### src/rtl/pipe_pkg.sv
// Shared types and constants for the core pipeline stage registers.
package pipe_pkg;

  typedef enum logic [1:0] {
    EMPTY = 2'd0,
    ONE   = 2'd1,
    FULL  = 2'd2
  } pipe_state_e;

  localparam int INSTR_W = 32;
  localparam int PC_W    = 32;

  typedef struct packed {
    logic [INSTR_W-1:0] instr;
    logic [PC_W-1:0]    pc_plus4;
  } if_id_payload_t;

endpackage

### src/rtl/sat_counter.sv
// Saturating up-counter used for the stage performance statistics.
module sat_counter #(
  parameter int CNT_W = 16
) (
  input  logic             clk,
  input  logic             reset,
  input  logic             inc,
  output logic [CNT_W-1:0] count
);

  logic [CNT_W-1:0] r_count;

  // Stops at all-ones rather than wrapping so long runs stay meaningful.
  always_ff @(posedge clk) begin
    if (reset) begin
      r_count <= '0;
    end else if (inc && (r_count != {CNT_W{1'b1}})) begin
      r_count <= r_count + 1'b1;
    end
  end

  assign count = r_count;

endmodule

### src/rtl/pipe_stage_reg.sv
// Pipeline stage register with valid/ready handshake, two-entry skid buffer, stall and flush.
// Optional performance counters are built when PIPE_STAGE_PERF_EN is defined.
module pipe_stage_reg
  import pipe_pkg::*;
#(
  parameter int                DATA_W    = $bits(if_id_payload_t),
  parameter logic [DATA_W-1:0] NOP_VALUE = '0
`ifdef PIPE_STAGE_PERF_EN
  ,parameter int               CNT_W     = 16
`endif
) (
  input  logic              clk,
  input  logic              reset,
  input  logic              in_valid,
  output logic              in_ready,
  input  logic [DATA_W-1:0] in_data,
  input  logic              stall,
  input  logic              flush,
  output logic              out_valid,
  input  logic              out_ready,
  output logic [DATA_W-1:0] out_data
`ifdef PIPE_STAGE_PERF_EN
  ,output logic [CNT_W-1:0] stall_cnt
  ,output logic [CNT_W-1:0] flush_cnt
  ,output logic [CNT_W-1:0] bubble_cnt
`endif
);

  pipe_state_e       r_state;
  pipe_state_e       w_stateNext;
  logic [DATA_W-1:0] r_main;
  logic [DATA_W-1:0] r_skid;
  logic              w_accept;
  logic              w_deliver;
  logic              w_loadMainIn;
  logic              w_loadMainSkid;
  logic              w_loadSkid;

  // in_ready depends only on registered state and stall, never on out_ready.
  assign in_ready  = (r_state != FULL) && !stall;
  assign out_valid = (r_state != EMPTY) && !stall;
  assign out_data  = out_valid ? r_main : NOP_VALUE;
  assign w_accept  = in_valid && in_ready;
  assign w_deliver = out_valid && out_ready;

  always_comb begin
    w_stateNext    = r_state;
    w_loadMainIn   = 1'b0;
    w_loadMainSkid = 1'b0;
    w_loadSkid     = 1'b0;
    case (r_state)
      EMPTY: begin
        if (w_accept) begin
          w_stateNext  = ONE;
          w_loadMainIn = 1'b1;
        end
      end
      ONE: begin
        if (w_accept && w_deliver) begin
          w_loadMainIn = 1'b1;
        end else if (w_accept) begin
          w_stateNext = FULL;
          w_loadSkid  = 1'b1;
        end else if (w_deliver) begin
          w_stateNext = EMPTY;
        end
      end
      FULL: begin
        if (w_deliver) begin
          w_stateNext    = ONE;
          w_loadMainSkid = 1'b1;
        end
      end
      default: w_stateNext = EMPTY;
    endcase
    // Flush drops both held entries and any word accepted this cycle.
    if (flush) begin
      w_stateNext = EMPTY;
    end
  end

  always_ff @(posedge clk) begin
    if (reset) begin
      r_state <= EMPTY;
      r_main  <= '0;
      r_skid  <= '0;
    end else begin
      r_state <= w_stateNext;
      if (w_loadMainIn) begin
        r_main <= in_data;
      end else if (w_loadMainSkid) begin
        r_main <= r_skid;
      end
      if (w_loadSkid) begin
        r_skid <= in_data;
      end
    end
  end

`ifdef PIPE_STAGE_PERF_EN
  logic w_bubble;

  assign w_bubble = !out_valid && out_ready;

  sat_counter #(.CNT_W(CNT_W)) u_stallCnt (
    .clk   (clk),
    .reset (reset),
    .inc   (stall),
    .count (stall_cnt)
  );

  sat_counter #(.CNT_W(CNT_W)) u_flushCnt (
    .clk   (clk),
    .reset (reset),
    .inc   (flush),
    .count (flush_cnt)
  );

  sat_counter #(.CNT_W(CNT_W)) u_bubbleCnt (
    .clk   (clk),
    .reset (reset),
    .inc   (w_bubble),
    .count (bubble_cnt)
  );
`endif

endmodule
### config.mk
export PLATFORM = ihp-sg13g2
export DESIGN_NAME = pipe_stage_reg
export DESIGN_NICKNAME = d
export VERILOG_FILES = /design/src/rtl/pipe_pkg.sv /design/src/rtl/sat_counter.sv /design/src/rtl/pipe_stage_reg.sv
export SDC_FILE = /design/constraint.sdc
export NUM_CORES = 1
export LEC_CHECK = 0
export ABC_AREA = 1
export BUFFER_PORTS_ARGS = -buffer_cell sg13g2_buf_2
export CORE_MARGIN = 25
export CORE_UTILIZATION = 55
export CTS_CLUSTER_SIZE = 6
export DETAILED_ROUTE_END_ITERATION = 16
export PLACE_DENSITY = 0.81
export SLEW_MARGIN = 15
export SYNTH_ARGS = -nofsm -noshare
export SYNTH_HDL_FRONTEND = slang
export SYNTH_SLANG_ARGS = --single-unit
export TNS_END_PERCENT = 100
### constraint.sdc
create_clock -name clk -period 2.15 [get_ports clk]
set_clock_uncertainty 0.15 [all_clocks]
set_input_delay 0.1075 -clock clk [delete_from_list [all_inputs] [get_ports clk]]
set_output_delay 0.1075 -clock clk [all_outputs]
set_load 0.02 [all_outputs]
Word-level counts from Yosys, hierarchy flattened
Index checks and enable logic that the tools add are counted.
{"block": "totals", "regBits": 130, "elab_cells": 37}
{"block": "classes", "n_mux": 16, "reduce_logical": 11, "eq_ne": 7}
{"operator": "$mux W64", "n": 3}
{"operator": "$mux W2", "n": 5}
{"operator": "$ne A2 B2 Y1 const B", "n": 4}
{"operator": "$mux W1", "n": 6}
{"operator": "$pmux W2 S3", "n": 1}
{"operator": "$logic_and A1 B1 Y1", "n": 5}
{"operator": "$reduce_and A4 Y1", "n": 1}
{"operator": "$reduce_bool A2 Y1", "n": 2}
{"operator": "$ne A3 B3 Y1 const B", "n": 1}
{"operator": "$eq A2 B1 Y1 const B", "n": 1}
{"operator": "$eq A2 B2 Y1 const B", "n": 1}
{"operator": "$logic_not A2 Y1", "n": 1}
{"operator": "$pmux W1 S2", "n": 1}
{"operator": "$reduce_or A2 Y1", "n": 1}
{"operator": "$logic_not A1 Y1", "n": 1}

Longest topological paths before layout
Gate-level depths: netlist (run 1).
{"block": "logic_depth", "depth_word": 7, "depth_mapped": 10, "mapped_depth_nobuf": 8}

Least setup slack after synthesis (run 1)
No wires, ideal clock.
{"block": "synth_timing", "path_type": "register to register", "from": "register r_state[1]", "to": "register r_main[0]", "setup_time_ns": 0.126, "path_slack_ns": 1.020, "synth_period_minus_slack_ns": 1.130, "t_arrival_ns": 0.854, "path_stages_with_launch": 10, "required_time_ns": 1.874, "cell_sequence": "dfrbpq_1 -> nor2_2 -> nor2_2 -> nand2_2 -> nand2_2 -> nand2_1 -> buf_4 -> buf_2 -> nand3_1 -> a21oi_1"}
{"block": "synth_via", "elab_chain_cells": 7, "elab_cells_between_ends": 17, "cone_classes": "eq/ne: 3; mux: 6; reduce/logical: 8"}
{"item": "from (decl)", "line": "pipe_stage_reg.sv:29", "source": "pipe_state_e r_state;"}
{"item": "from (signal assigned)", "line": "pipe_stage_reg.sv:88", "source": "r_state <= w_stateNext;"}
{"item": "$reduce_bool A2 Y1 (*)", "line": "pipe_stage_reg.sv:41", "source": "assign out_valid = (r_state != EMPTY) && !stall;"}
{"item": "$logic_and A1 B1 Y1 (*)", "line": "pipe_stage_reg.sv:41"}
{"item": "net out_valid", "line": "pipe_stage_reg.sv:19", "source": "output logic out_valid,"}
{"item": "$logic_and A1 B1 Y1 (*)", "line": "pipe_stage_reg.sv:44", "source": "assign w_deliver = out_valid && out_ready;"}
{"item": "$logic_and A1 B1 Y1", "line": "pipe_stage_reg.sv:59", "source": "if (w_accept && w_deliver) begin"}
{"item": "$mux W1", "line": "pipe_stage_reg.sv:59"}
{"item": "$pmux W1 S2", "line": "pipe_stage_reg.sv:51", "source": "case (r_state)"}
{"item": "$mux W64 or $reduce_bool A2 Y1 (tied branches)"}
{"item": "to (signal assigned)", "line": "pipe_stage_reg.sv:90", "source": "r_main <= in_data;"}
{"item": "to (signal assigned)", "line": "pipe_stage_reg.sv:92", "source": "r_main <= r_skid;"}
{"item": "to (decl)", "line": "pipe_stage_reg.sv:31", "source": "logic [DATA_W-1:0] r_main;"}
The timed path passes the listed nets; every way through them passes the cells marked *.
A chain may end at the register's enable or synchronous reset.

Worst setup path after layout (run 1)
{"block": "layout_timing", "from": "register r_state[0]", "to": "register r_main[41]"}
{"block": "layout_via", "elab_chain_cells": 7, "elab_cells_between_ends": 17, "cone_classes": "eq/ne: 3; mux: 6; reduce/logical: 8"}
{"item": "$ne A2 B2 Y1 or $reduce_bool A2 Y1 (tied branches)", "line": "pipe_stage_reg.sv:40, pipe_stage_reg.sv:41"}
{"item": "$logic_and A1 B1 Y1, on equally long branches", "line": "pipe_stage_reg.sv:40, pipe_stage_reg.sv:41"}
{"item": "$logic_and A1 B1 Y1, on equally long branches", "line": "pipe_stage_reg.sv:43, pipe_stage_reg.sv:44"}
{"item": "$logic_and A1 B1 Y1", "line": "pipe_stage_reg.sv:59"}
{"item": "$mux W1", "line": "pipe_stage_reg.sv:59"}
{"item": "$pmux W1 S2", "line": "pipe_stage_reg.sv:51"}
{"item": "$mux W64 or $reduce_bool A2 Y1 (tied branches)"}
Parallel ways exist; a longest one is shown, timed or not.

==> summary.md, run 1 <==
| Metric | Value |
|---|---|
| Status | `finished with violations` |
| Failing checks | `fanout limit` |
| Post-Syn Area per Cell | `around 15 µm²` |
| Number of max-cap violations | `0` |
| Min-Delay Startpoint | `in_valid` |
| Routed Antenna Nets | `0` |
| Clock latency on the worst-skew pair | `360 ps` |
| Synthesized instance count | `slightly above 800` |
| Routed wl Metal3 | `around 11 mm` |
| First-pass GRT wire length | `between 40 and 50 mm` |
| Drt wl/cell | `between 20 and 25 µm` |
| Core area | `around 22000 µm²` |
| Startpoint Class | `flip-flop` |
| Hold-critical path depth | `5` |
| Most common cell after layout, fill and taps aside | `buf_2` |
| Setup ws final | `about 370 ps` |
| Netlist Area Pre-Place | `12300 µm²` |
| Post-Place Worst Slack | `474 ps` |
| Final setup fails | `0` |
| Worst min-delay path class | `input port to flip-flop` |
| Flops & latches, synth | `130` |
| Reg2reg setup slack | `between 300 and 400 ps` |
| Nets | `roughly 1300` |
| # IOs | `136` |
| Layout area overhead | `39.4%` |
| Placed insts | `about 1100` |
| Share of layout cells above drive strength 1 | `roughly 16%` |
| Relative slew slack | `a little under nine tenths` |
| Final count of pins violating max slew | `0` |
| Fin area | `between 15000 and 20000 µm²` |
| Inserted Clock Buffers | `between 40 and 50` |
| All-layer global routing usage | `under 10%` |
| Fillers | `between 800 and 900` |
| Routing usage on Metal3 | `approximately 14%` |
| Metal4 Usage GRT | `0.247%` |
| Max clock buf depth | `3` |
| Least-Margin Pin Slew | `between 300 and 400 ps` |
| Maximum vdd drop | `approximately 9 mV` |
| Crit path max fanout | `7` |
| Metal2 wire length | `between 15 and 20 mm` |
| 1st-pass router iterations | `5` |
| Pwr/cell area | `approximately 400 nW/µm²` |
| Share of the synthesized area in the top cell type | `51.9%` |
| # diodes | `0` |
| First DRT Iteration DRCs | `442` |
| Sequential fraction of the synthesis area | `between 50% and 60%` |
| Post-route insts no fill | `roughly 1200` |
| Gpl congestion | `between 0.5 and 0.6` |
| Tap Cells | `0` |
| FMAX | `between 0.5 and 0.6 GHz` |
| Max-fanout violation count | `1` |
| Row cnt | `39` |
| CTS sink cnt | `130` |
| CTS tree | `done` |
| Setup crit end kind | `flip-flop` |
| Post-DR vias/cell | `roughly 5.5` |
| Drt drc | `0` |
| Leakage | `~0.44 µW` |
| Initial core utilization | `a little under three fifths` |
| DPL Wire Length | `roughly 21 mm` |
| Number of global-route vias before repair | `between 6000 and 7000` |
| Reg-to-Reg End | `r_main[41]$_SDFFE_PP0P_` |
| Synth warn | `1` |
| Root Buffer | `buf_8` |
| Worst Hold End | `r_main[44]$_SDFFE_PP0P_` |
| Pin count of the biggest net entering global routing | `17` |
| Clk pin slew, worst setup/hold paths | `20 ps` |
| Setup TNS | `0 ps` |
| Antenna violations before repair | `0` |
| Worst Path Arrival | `roughly 1900 ps` |
| Routed wire length | `approximately 29 mm` |
| Vias | `~6800` |
| Setup Buffers After CTS | `0` |
| Reg-to-reg startpoint | `r_state[0]$_SDFFE_PP0P_` |
| Largest area contributor in the netlist | `dfrbpq_1` |
| Post-synth cell types | `20` |
| Global route hottest layer | `Metal2` |
| Die extent in x | `199 µm` |
| Worst R2R Path Depth | `9` |
| Die Y | `199 µm` |
| Final Cycle Share | `around 83%` |
| Largest cells by area after synthesis | `dfrbpq_1 52%, a21oi_1 9.7%, nor2b_1 9.5%` |
| Grt ovf | `0` |
| Kind of critical path | `flip-flop to flip-flop` |
| Port bufs | `135` |
| Metal4 wire length | `around 1.1 mm` |
| PostCTS Resize Cnt | `0` |
| CTS Hold Bufs | `70` |
| Placed cell area | `~14000 µm²` |
| Critical Path RT | `~2200 ps` |
| RSZ-0062 raised after global routing | `false` |
| GRT Metal2 Usage | `a little over a quarter` |
| Final Critical Period | `approximately 1800 ps` |
| Most frequent cells in the layout | `141 x buf_2, 131 x a21oi_1, 130 x dfrbpq_1, 130 x tiehi, 128 x nor2b_1` |
| H-tree levels | `5` |
| Final count of hold timing violations | `0` |
| Die footprint | `about 40000 µm²` |
==> cells in the mapped netlist <==
cell and number:
nor2_2 3, nor3_1 64, tiehi 1, a21oi_1 131
inv_2 2, nor2b_1 128, buf_4 13, nor3_2 1
buf_2 28, nor2_1 3, nand3_1 66, nand2_1 67
o21ai_1 64, buf_8 7, nand2b_1 1, nand4_1 1
dfrbpq_1 130, inv_1 71, buf_1 22, nand2_2 3
==> critical path, cell delays in order, from the launching register on <==
cell and delay, ps:
dfrbpq_1 210, inv_2 50, nand2_2 40, nand4_1 240, buf_1 210, buf_1 150, nor3_1 120, nor2b_1 60
a21oi_1 60, dlygate4sd3_1 370
==> flip-flops by register name, summed over array words and instances (netlist names) <==
signal   count
r_skid      64
r_state      2
r_main      64
==> cells by family after synthesis <==
logic type / Yosys count / share of synthesized area, %
flip-flops: 130 / 51.9
AO/OA/AOI/OAI: 195 / 14.4
AND/OR/NAND/NOR: 337 / 24.1
other: 1 / 0.0592
buffers and inverters: 143 / 9.53
==> per-layer routing <==
layer	vias to the layer above	part of all wire (%)
Metal5	-	0
Metal3	204	39
Metal4	0	3.7
Metal2	3076	57
Metal1	3473	-
==> layout make-up <==
cell class,count,area [µm²],area share [%]
sequential,130,6370,37.3
multi-input combinational,532,4720,27.6
timing repair buffer,308,3140,18.4
clock buffer,49,1500,8.80
tie,130,943,5.52
inverter,73,401,2.35
clock inverter,2,10.9,0.0637
==> stage by stage <==
step / power [µW] / utilization, % / hold WS, ps
2_1_floorplan: 3600 / - / 69.1
3_3_place_gp: 3690 / 65.8 / 140
3_5_place_dp: 3690 / 65.8 / 139
4_1_cts: 6840 / 77.9 / 33.1
5_1_grt: 7040 / 77.9 / 65.0
6_report: 6860 / 77.9 / 58.5
==> where the power goes <==
group          total, µW  switching (µW)  internal (µW)
logic                370             189            181
clock network       3100             894           2200
registers           3390            23.7           3370
total               6860            1110           5750
==> how the worst max path moves through the flow <==
stage                            startpoint                 endpoint  slack [ps]
floorplan           r_state[1]$_SDFFE_PP0P_   r_main[0]$_SDFFE_PP0P_        1020
global placement    r_state[0]$_SDFFE_PP0P_  r_skid[31]$_SDFFE_PP0P_         580
detailed placement  r_state[0]$_SDFFE_PP0P_  r_skid[32]$_SDFFE_PP0P_         470
CTS                 r_state[0]$_SDFFE_PP0P_  r_main[41]$_SDFFE_PP0P_         390
global route        r_state[0]$_SDFFE_PP0P_  r_main[41]$_SDFFE_PP0P_         250
finish              r_state[0]$_SDFFE_PP0P_  r_main[41]$_SDFFE_PP0P_         370
Power figures use the tool's default switching activity.
==> inputs of run 2 (changes only) <==
--- a/config.mk
+++ b/config.mk
@@ -5,7 +5,7 @@
 export SDC_FILE = /design/constraint.sdc
 export NUM_CORES = 1
 export LEC_CHECK = 0
-export ABC_AREA = 1
+export ABC_AREA = 0
 export BUFFER_PORTS_ARGS = -buffer_cell sg13g2_buf_2
 export CORE_MARGIN = 25
 export CORE_UTILIZATION = 55
==> constraint.sdc (replaced) <==
create_clock -name clk -period 1.8 [get_ports clk]
set_clock_uncertainty 0.15 [all_clocks]
set_input_delay 0.09 -clock clk [delete_from_list [all_inputs] [get_ports clk]]
set_output_delay 0.09 -clock clk [all_outputs]
set_load 0.02 [all_outputs]
==> summary.md, run 2 <==
| Metric | Value |
|---|---|
| Root Buffer | `buf_8` |
| First DRT Iteration DRCs | `344 (-22%)` |
| Worst Path Arrival | `1780 ps (-90 ps)` |
| Die footprint | `39300 µm² (-1.0%)` |
| Tap Cells | `0 (unchanged)` |
| Crit path max fanout | `8 (+1)` |
| RSZ-0062 raised after global routing | `true` |
| Number of global-route vias before repair | `6302 (-9.0%)` |
| Least-Margin Pin Slew | `321 ps (-21.6 ps)` |
| H-tree levels | `5 (unchanged)` |
| Critical Path RT | `1890 ps (-350 ps)` |
| Port bufs | `135 (unchanged)` |
| GRT Metal2 Usage | `25.6% (-0.81 points)` |
| Post-DR vias/cell | `5.40 (-2.1%)` |
| # diodes | `0 (unchanged)` |
| Netlist Area Pre-Place | `12100 µm² (-1.4%)` |
| Initial core utilization | `56.9% (+1.0 points)` |
| Flops & latches, synth | `130 (unchanged)` |
| Kind of critical path | `flip-flop to flip-flop` |
| # IOs | `136 (unchanged)` |
| Failing checks | `fanout limit` |
| Row cnt | `38 (-2.6%)` |
| Final count of pins violating max slew | `0 (unchanged)` |
| Most frequent cells in the layout | `194 x a21oi_1, 193 x nand2_1, 147 x buf_2` |
| Clock latency on the worst-skew pair | `360 ps (about the same)` |
| Pin count of the biggest net entering global routing | `17 (unchanged)` |
| Fin area | `16500 µm² (-3.2%)` |
| Setup Buffers After CTS | `0 (unchanged)` |
| Pwr/cell area | `494 nW/µm² (+23%)` |
| Vias | `6238 (-7.6%)` |
| Synth warn | `1 (unchanged)` |
| Number of max-cap violations | `0 (unchanged)` |
| DPL Wire Length | `19.7 mm (-4.0%)` |
| Multi-input logic area | `4550 µm² (-3.7%)` |
| Relative slew slack | `87.2% (+0.86 points)` |
| Routed Antenna Nets | `0 (unchanged)` |
| Final setup fails | `0 (unchanged)` |
| Biggest regs | `r_main (64), r_skid (64), r_state (2)` |
| CTS sink cnt | `130 (unchanged)` |
| Most common cell after layout, fill and taps aside | `a21oi_1` |
| Final Cycle Share | `94.0% (+11 points)` |
| Crit path largest cell delay | `370 ps (about the same)` |
| Metal4 Usage GRT | `0.124% (-0.12 points)` |
| Status | `finished with violations` |
| Drt drc | `0 (unchanged)` |
| Inserted Clock Buffers | `49 (unchanged)` |
| Gpl congestion | `0.532 (+1.2%)` |
| Most frequent cells after synthesis | `194 x a21oi_1, 193 x nand2_1, 130 x dfrbpq_1` |
| Max-fanout violation count | `1 (unchanged)` |
| Fillers | `857 (-3.3%)` |
| Routed wire length | `27.5 mm (-4.1%)` |
| Setup crit end kind | `flip-flop` |
| Leakage | `0.429 µW (-2.6%)` |
| Die Y | `198 µm (-0.52%)` |
| Largest area contributor in the netlist | `dfrbpq_1` |
| Drt wl/cell | `23.8 µm (+1.6%)` |
| Grt ovf | `0 (unchanged)` |
| Post-Syn Area per Cell | `16.4 µm² (+8.0%)` |
| Final count of hold timing violations | `0 (unchanged)` |
| Placed cell area | `13800 µm² (-4.2%)` |
| Global route hottest layer | `Metal2` |
| Most used standard cell by instance count after synthesis | `a21oi_1` |
| CTS tree | `done` |
| Synthesized instance count | `736 (-8.7%)` |
| FMAX | `0.591 GHz (+5.2%)` |
| Antenna violations before repair | `0 (unchanged)` |
| Crit-path most repeated cell | `buf_2` |
| Final core occ | `77.9% (about the same)` |
| First-pass GRT wire length | `42.9 mm (-4.9%)` |
| Cell chain of the critical path | `nor2b_2 -> and3_2 -> buf_2 -> buf_2 -> nand2_1 -> a21oi_1 -> dlygate4sd3_1` |
| Share of the synthesized area in the top cell type | `52.7% (+0.73 points)` |
| Worst min-delay path class | `input port to flip-flop` |
| All-layer global routing usage | `9.40% (-0.36 points)` |
| Max clock buf depth | `3 (unchanged)` |
| Sequential fraction of the synthesis area | `52.7% (+0.73 points)` |
| Worst-path cell with the longest stage delay | `dlygate4sd3_1` |
| Largest cells by area after synthesis | `dfrbpq_1 53%, a21oi_1 15%, nand2_1 12%` |
| Register cell area after layout | `6370 µm² (unchanged)` |
| Core area | `21200 µm² (-3.2%)` |
| Nets | `1225 (-5.3%)` |
| Post-synth cell types | `26 (+30%)` |
| Primary FF master, synth | `dfrbpq_1` |
| Final Critical Period | `1690 ps (-87.1 ps)` |
| Die extent in x | `198 µm (-0.52%)` |
| Clk pin slew, worst setup/hold paths | `20 ps (about the same)` |
| Layout area overhead | `36.8%` |
| Routing usage on Metal3 | `13.3% (-0.54 points)` |
| 1st-pass router iterations | `5 (unchanged)` |
| Share of layout cells above drive strength 1 | `17.7% (+1.4 points)` |
| Maximum vdd drop | `8.68 mV (-3.0%)` |
| Startpoint Class | `flip-flop` |
## run 2: cell families after synthesis
| family | count (synthesis) | share of synthesized area [%] |
|---|---|---|
| and+or+nand+nor | 275 | 18.0 |
| AOI/OAI and AO/OA | 261 | 19.6 |
| DFF | 130 | 52.7 |
| buffers and inverters | 69 | 9.72 |
| other | 1 | 0.0600 |
## run 2: through the flow
stage               hold slack (ps)  TNS (ps)  total power [µW]  setup WS (ps)  instances
global placement               69.6         0              4390            396       1031
detailed placement             77.4         0              4400            370       1031
floorplan                     -1.86         0              4280            704        865
finish                         30.4         0              8160            108       1155
CTS                            7.22         0              8170           62.6       1155
global route                   28.9     -3.74              8380          -2.17       1155
## run 2: power breakdown
| group | switching [µW] | internal, µW | total, µW |
|---|---|---|---|
| combinational | 222 | 192 | 413 |
| sequential | 31.8 | 4030 | 4070 |
| clock | 1050 | 2630 | 3680 |
| total | 1310 | 6860 | 8160 |
## run 2: final cells by class
cell class                 instances  share of cell area, %
clock buffer                      49                   9.09
clock inverter                     2                 0.0658
inverter                           2                 0.0768
multi-input combinational        536                   27.5
sequential                       130                   38.5
tie                              130                   5.70
timing repair buffer             306                   19.1
## run 2: worst paths after layout
path / slack, ps / end / startpoint / cells after the start
worst max register to register: 110 / r_skid[13]$_SDFFE_PP0P_ / r_state[0]$_SDFFE_PP0P_ / 7
worst min-delay path: 30 / r_main[39]$_SDFFE_PP0P_ / out_ready / 5
worst max-delay path: 110 / r_skid[13]$_SDFFE_PP0P_ / r_state[0]$_SDFFE_PP0P_ / 7
worst min register to register: 140 / r_main[60]$_SDFFE_PP0P_ / r_skid[60]$_SDFFE_PP0P_ / 2
## run 2: routing by layer
metal   up-vias  routed length (µm)
Metal1     3277                   -
Metal5        -                   1
Metal2     2770               15700
Metal4        2                1040
Metal3      189               10700
## run 2: repair_timing
| action | 4_1_cts | 5_1_grt |
|---|---|---|
| setup endpoints to repair | 8 | 4 |
| gates resized for setup | 1 | 2 |
| hold buffers | 73 | 0 |
| endpoints found under the hold margin | 130 | 0 |
## run 2: critical path: cells and delay by family, from the launching register on
kind	cells	cell delay [ps]
flops	1	230
buf+inv	3	670
compound gates	1	70
simple gates	3	460
==> inputs of run 3 (changes only) <==
--- a/config.mk
+++ b/config.mk
@@ -12,6 +12,7 @@
 export CTS_CLUSTER_SIZE = 6
 export DETAILED_ROUTE_END_ITERATION = 16
 export PLACE_DENSITY = 0.81
+export SETUP_SLACK_MARGIN = 0.3
 export SLEW_MARGIN = 15
 export SYNTH_ARGS = -nofsm -noshare
 export SYNTH_HDL_FRONTEND = slang
==> summary.md, run 3 (synthesized netlist as in run 2, its figures left out) <==
| Metric | Value |
|---|---|
| Metal2 wire length | `16.4 mm (+4.6%)` |
| Clk pwr share | `45.1% (about the same)` |
| Row cnt | `38 (unchanged)` |
| Maximum vdd drop | `9.06 mV (+4.3%)` |
| Die Y | `198 µm (unchanged)` |
| # IOs | `136 (unchanged)` |
| Max clock buf depth | `3 (unchanged)` |
| Tap Cells | `0 (unchanged)` |
| Pin count of the biggest net entering global routing | `17 (unchanged)` |
| Antenna violations before repair | `0 (unchanged)` |
| Register cell area after layout | `6370 µm² (about the same)` |
| Most common cell after layout, fill and taps aside | `a21oi_1` |
| Relative slew slack | `91.6% (+4.4 points)` |
| Sw power | `1320 µW (+1.2%)` |
| Biggest regs | `r_main (64), r_skid (64), r_state (2)` |
| Gpl congestion | `0.532 (unchanged)` |
| Post-DR vias/cell | `5.43 (+0.63%)` |
| RSZ-0062 raised after global routing | `true` |
| Root Buffer | `buf_8` |
| Leakage | `0.419 µW (-2.2%)` |
| Initial core utilization | `56.9% (unchanged)` |
| Most frequent cells in the layout | `194 x a21oi_1, 193 x nand2_1, 140 x buf_2` |
| CTS sink cnt | `130 (unchanged)` |
| Final count of hold timing violations | `0 (unchanged)` |
| Final Critical Period | `1460 ps (-227 ps)` |
| Clock latency on the worst-skew pair | `360 ps (about the same)` |
| 1st-pass router iterations | `5 (unchanged)` |
| First DRT Iteration DRCs | `386 (+12%)` |
| Drt drc | `0 (unchanged)` |
| Routed wire length | `28.4 mm (+3.5%)` |
| Routed wl Metal3 | `10.9 mm (+1.7%)` |
| Share of layout cells above drive strength 1 | `19.6% (+1.8 points)` |
| Status | `finished with violations` |
| Die extent in x | `198 µm (unchanged)` |
| Fillers | `820 (-4.3%)` |
| DPL Wire Length | `19.7 mm (unchanged)` |
| Layout area overhead | `40.1%` |
| First-pass GRT wire length | `43.0 mm (+0.27%)` |
| Metal4 wire length | `1.10 mm (+5.7%)` |
| Final count of pins violating max slew | `0 (unchanged)` |
| Failing checks | `fanout limit` |
| H-tree levels | `5 (unchanged)` |
| Worst min-delay path class | `input port to flip-flop` |
| Final Cycle Share | `81.3% (-13 points)` |
| Number of global-route vias before repair | `6314 (+0.19%)` |
| Port bufs | `135 (unchanged)` |
| Least-Margin Pin Slew | `211 ps (-110 ps)` |
| Int Power | `6870 µW (+0.18%)` |
| FMAX | `0.683 GHz (+16%)` |
| Drt wl/cell | `24.4 µm (+2.6%)` |
| Setup crit end kind | `primary output` |
| Setup TNS | `0 ps (unchanged)` |
| Vias | `6337 (+1.6%)` |
| Worst Path Arrival | `1220 ps (-560 ps)` |
| Pwr/cell area | `483 nW/µm² (-2.0%)` |
| Clk pin slew, worst setup/hold paths | `20 ps (about the same)` |
| # diodes | `0 (unchanged)` |
| Startpoint Class | `flip-flop` |
| Flop pwr share | `49.7% (about the same)` |
| Die footprint | `39300 µm² (unchanged)` |
| Core area | `21200 µm² (unchanged)` |
| Routed Antenna Nets | `0 (unchanged)` |
| Grt ovf | `0 (unchanged)` |
| Inserted Clock Buffers | `49 (unchanged)` |
| Kind of critical path | `flip-flop to primary output` |
| Number of max-cap violations | `0 (unchanged)` |
| Nets | `1236 (+0.90%)` |
| Net Sw Frac | `16.1% (+0.14 points)` |
| Post-Place Worst Slack | `370 ps (unchanged)` |
| Setup ws final | `336 ps (+227 ps)` |
| Max-fanout violation count | `1 (unchanged)` |
| Critical Path RT | `1560 ps (-330 ps)` |
| Final setup fails | `0 (unchanged)` |
| CTS tree | `done` |
| Multi-input logic area | `4560 µm² (+0.36%)` |
| Crit path max fanout | `8 (unchanged)` |
| All-layer global routing usage | `9.44% (+0.045 points)` |
| Comb pwr share | `5.3% (+0.2 points)` |
-- run 3: through the flow --
stage               utilization [%]  hold WS, ps  total power, µW  area (µm²)  std cells
CTS                            78.0         19.4             8170       16600       1157
detailed placement             65.1         77.4             4400       13800       1031
floorplan                         -        -1.86             4280       13000        865
finish                         79.8         96.4             8190       16900       1166
global placement               65.1         69.6             4390       13800       1031
global route                   79.8         94.4             8400       16900       1166
-- run 3: worst paths after layout --
check | start | to | slack (ps) | depth (start not counted)
min reg2reg | r_skid[60]$_SDFFE_PP0P_ | r_main[60]$_SDFFE_PP0P_ | 140 | 2
min | stall | r_main[5]$_SDFFE_PP0P_ | 100 | 6
max reg2reg | r_state[0]$_SDFFE_PP0P_ | r_skid[30]$_SDFFE_PP0P_ | 380 | 6
max | r_state[1]$_SDFFE_PP0P_ | out_data[42] | 340 | 6
-- run 3: routing by layer --
metal | share of wire (%) | vias to the layer above | GRT usage, %
Metal1 | - | 3293 | -
Metal4 | 3.9 | 0 | 0.136
Metal5 | 0 | - | 0
Metal3 | 38 | 192 | 13.3
Metal2 | 58 | 2852 | 25.7
-- run 3: cell type report --
type | instances | area share [%]
clock inverter | 2 | 0.0642
tie | 130 | 5.57
inverter | 2 | 0.0750
timing repair buffer | 317 | 20.9
sequential | 130 | 37.6
clock buffer | 49 | 8.88
multi-input combinational | 536 | 26.9
-- run 3: power groups by stage --
stage / Combinational, µW / Sequential (µW) / Clock [µW]
floorplan: 195 / 4080 / 0
global placement: 294 / 4090 / 0
detailed placement: 302 / 4100 / 0
finish: 430 / 4070 / 3690
CTS: 404 / 4070 / 3700
global route: 474 / 4070 / 3850
-- run 3: what timing repair did --
| item | 4_1_cts | 5_1_grt |
|---|---|---|
| gates resized for setup | 7 | 42 |
| setup endpoints to repair | 61 | 116 |
| setup buffers | 2 | 9 |
| pin swaps | 1 | 3 |
| hold buffers | 73 | 0 |
| endpoints found under the hold margin | 130 | 0 |
-- run 3: worst max-delay path: stages (launching register included) --
cell,delay [ps]
dfrbpq_2,220
nor2_2,60
nor2_2,130
buf_8,140
buf_4,110
and2_1,120
buf_8,90
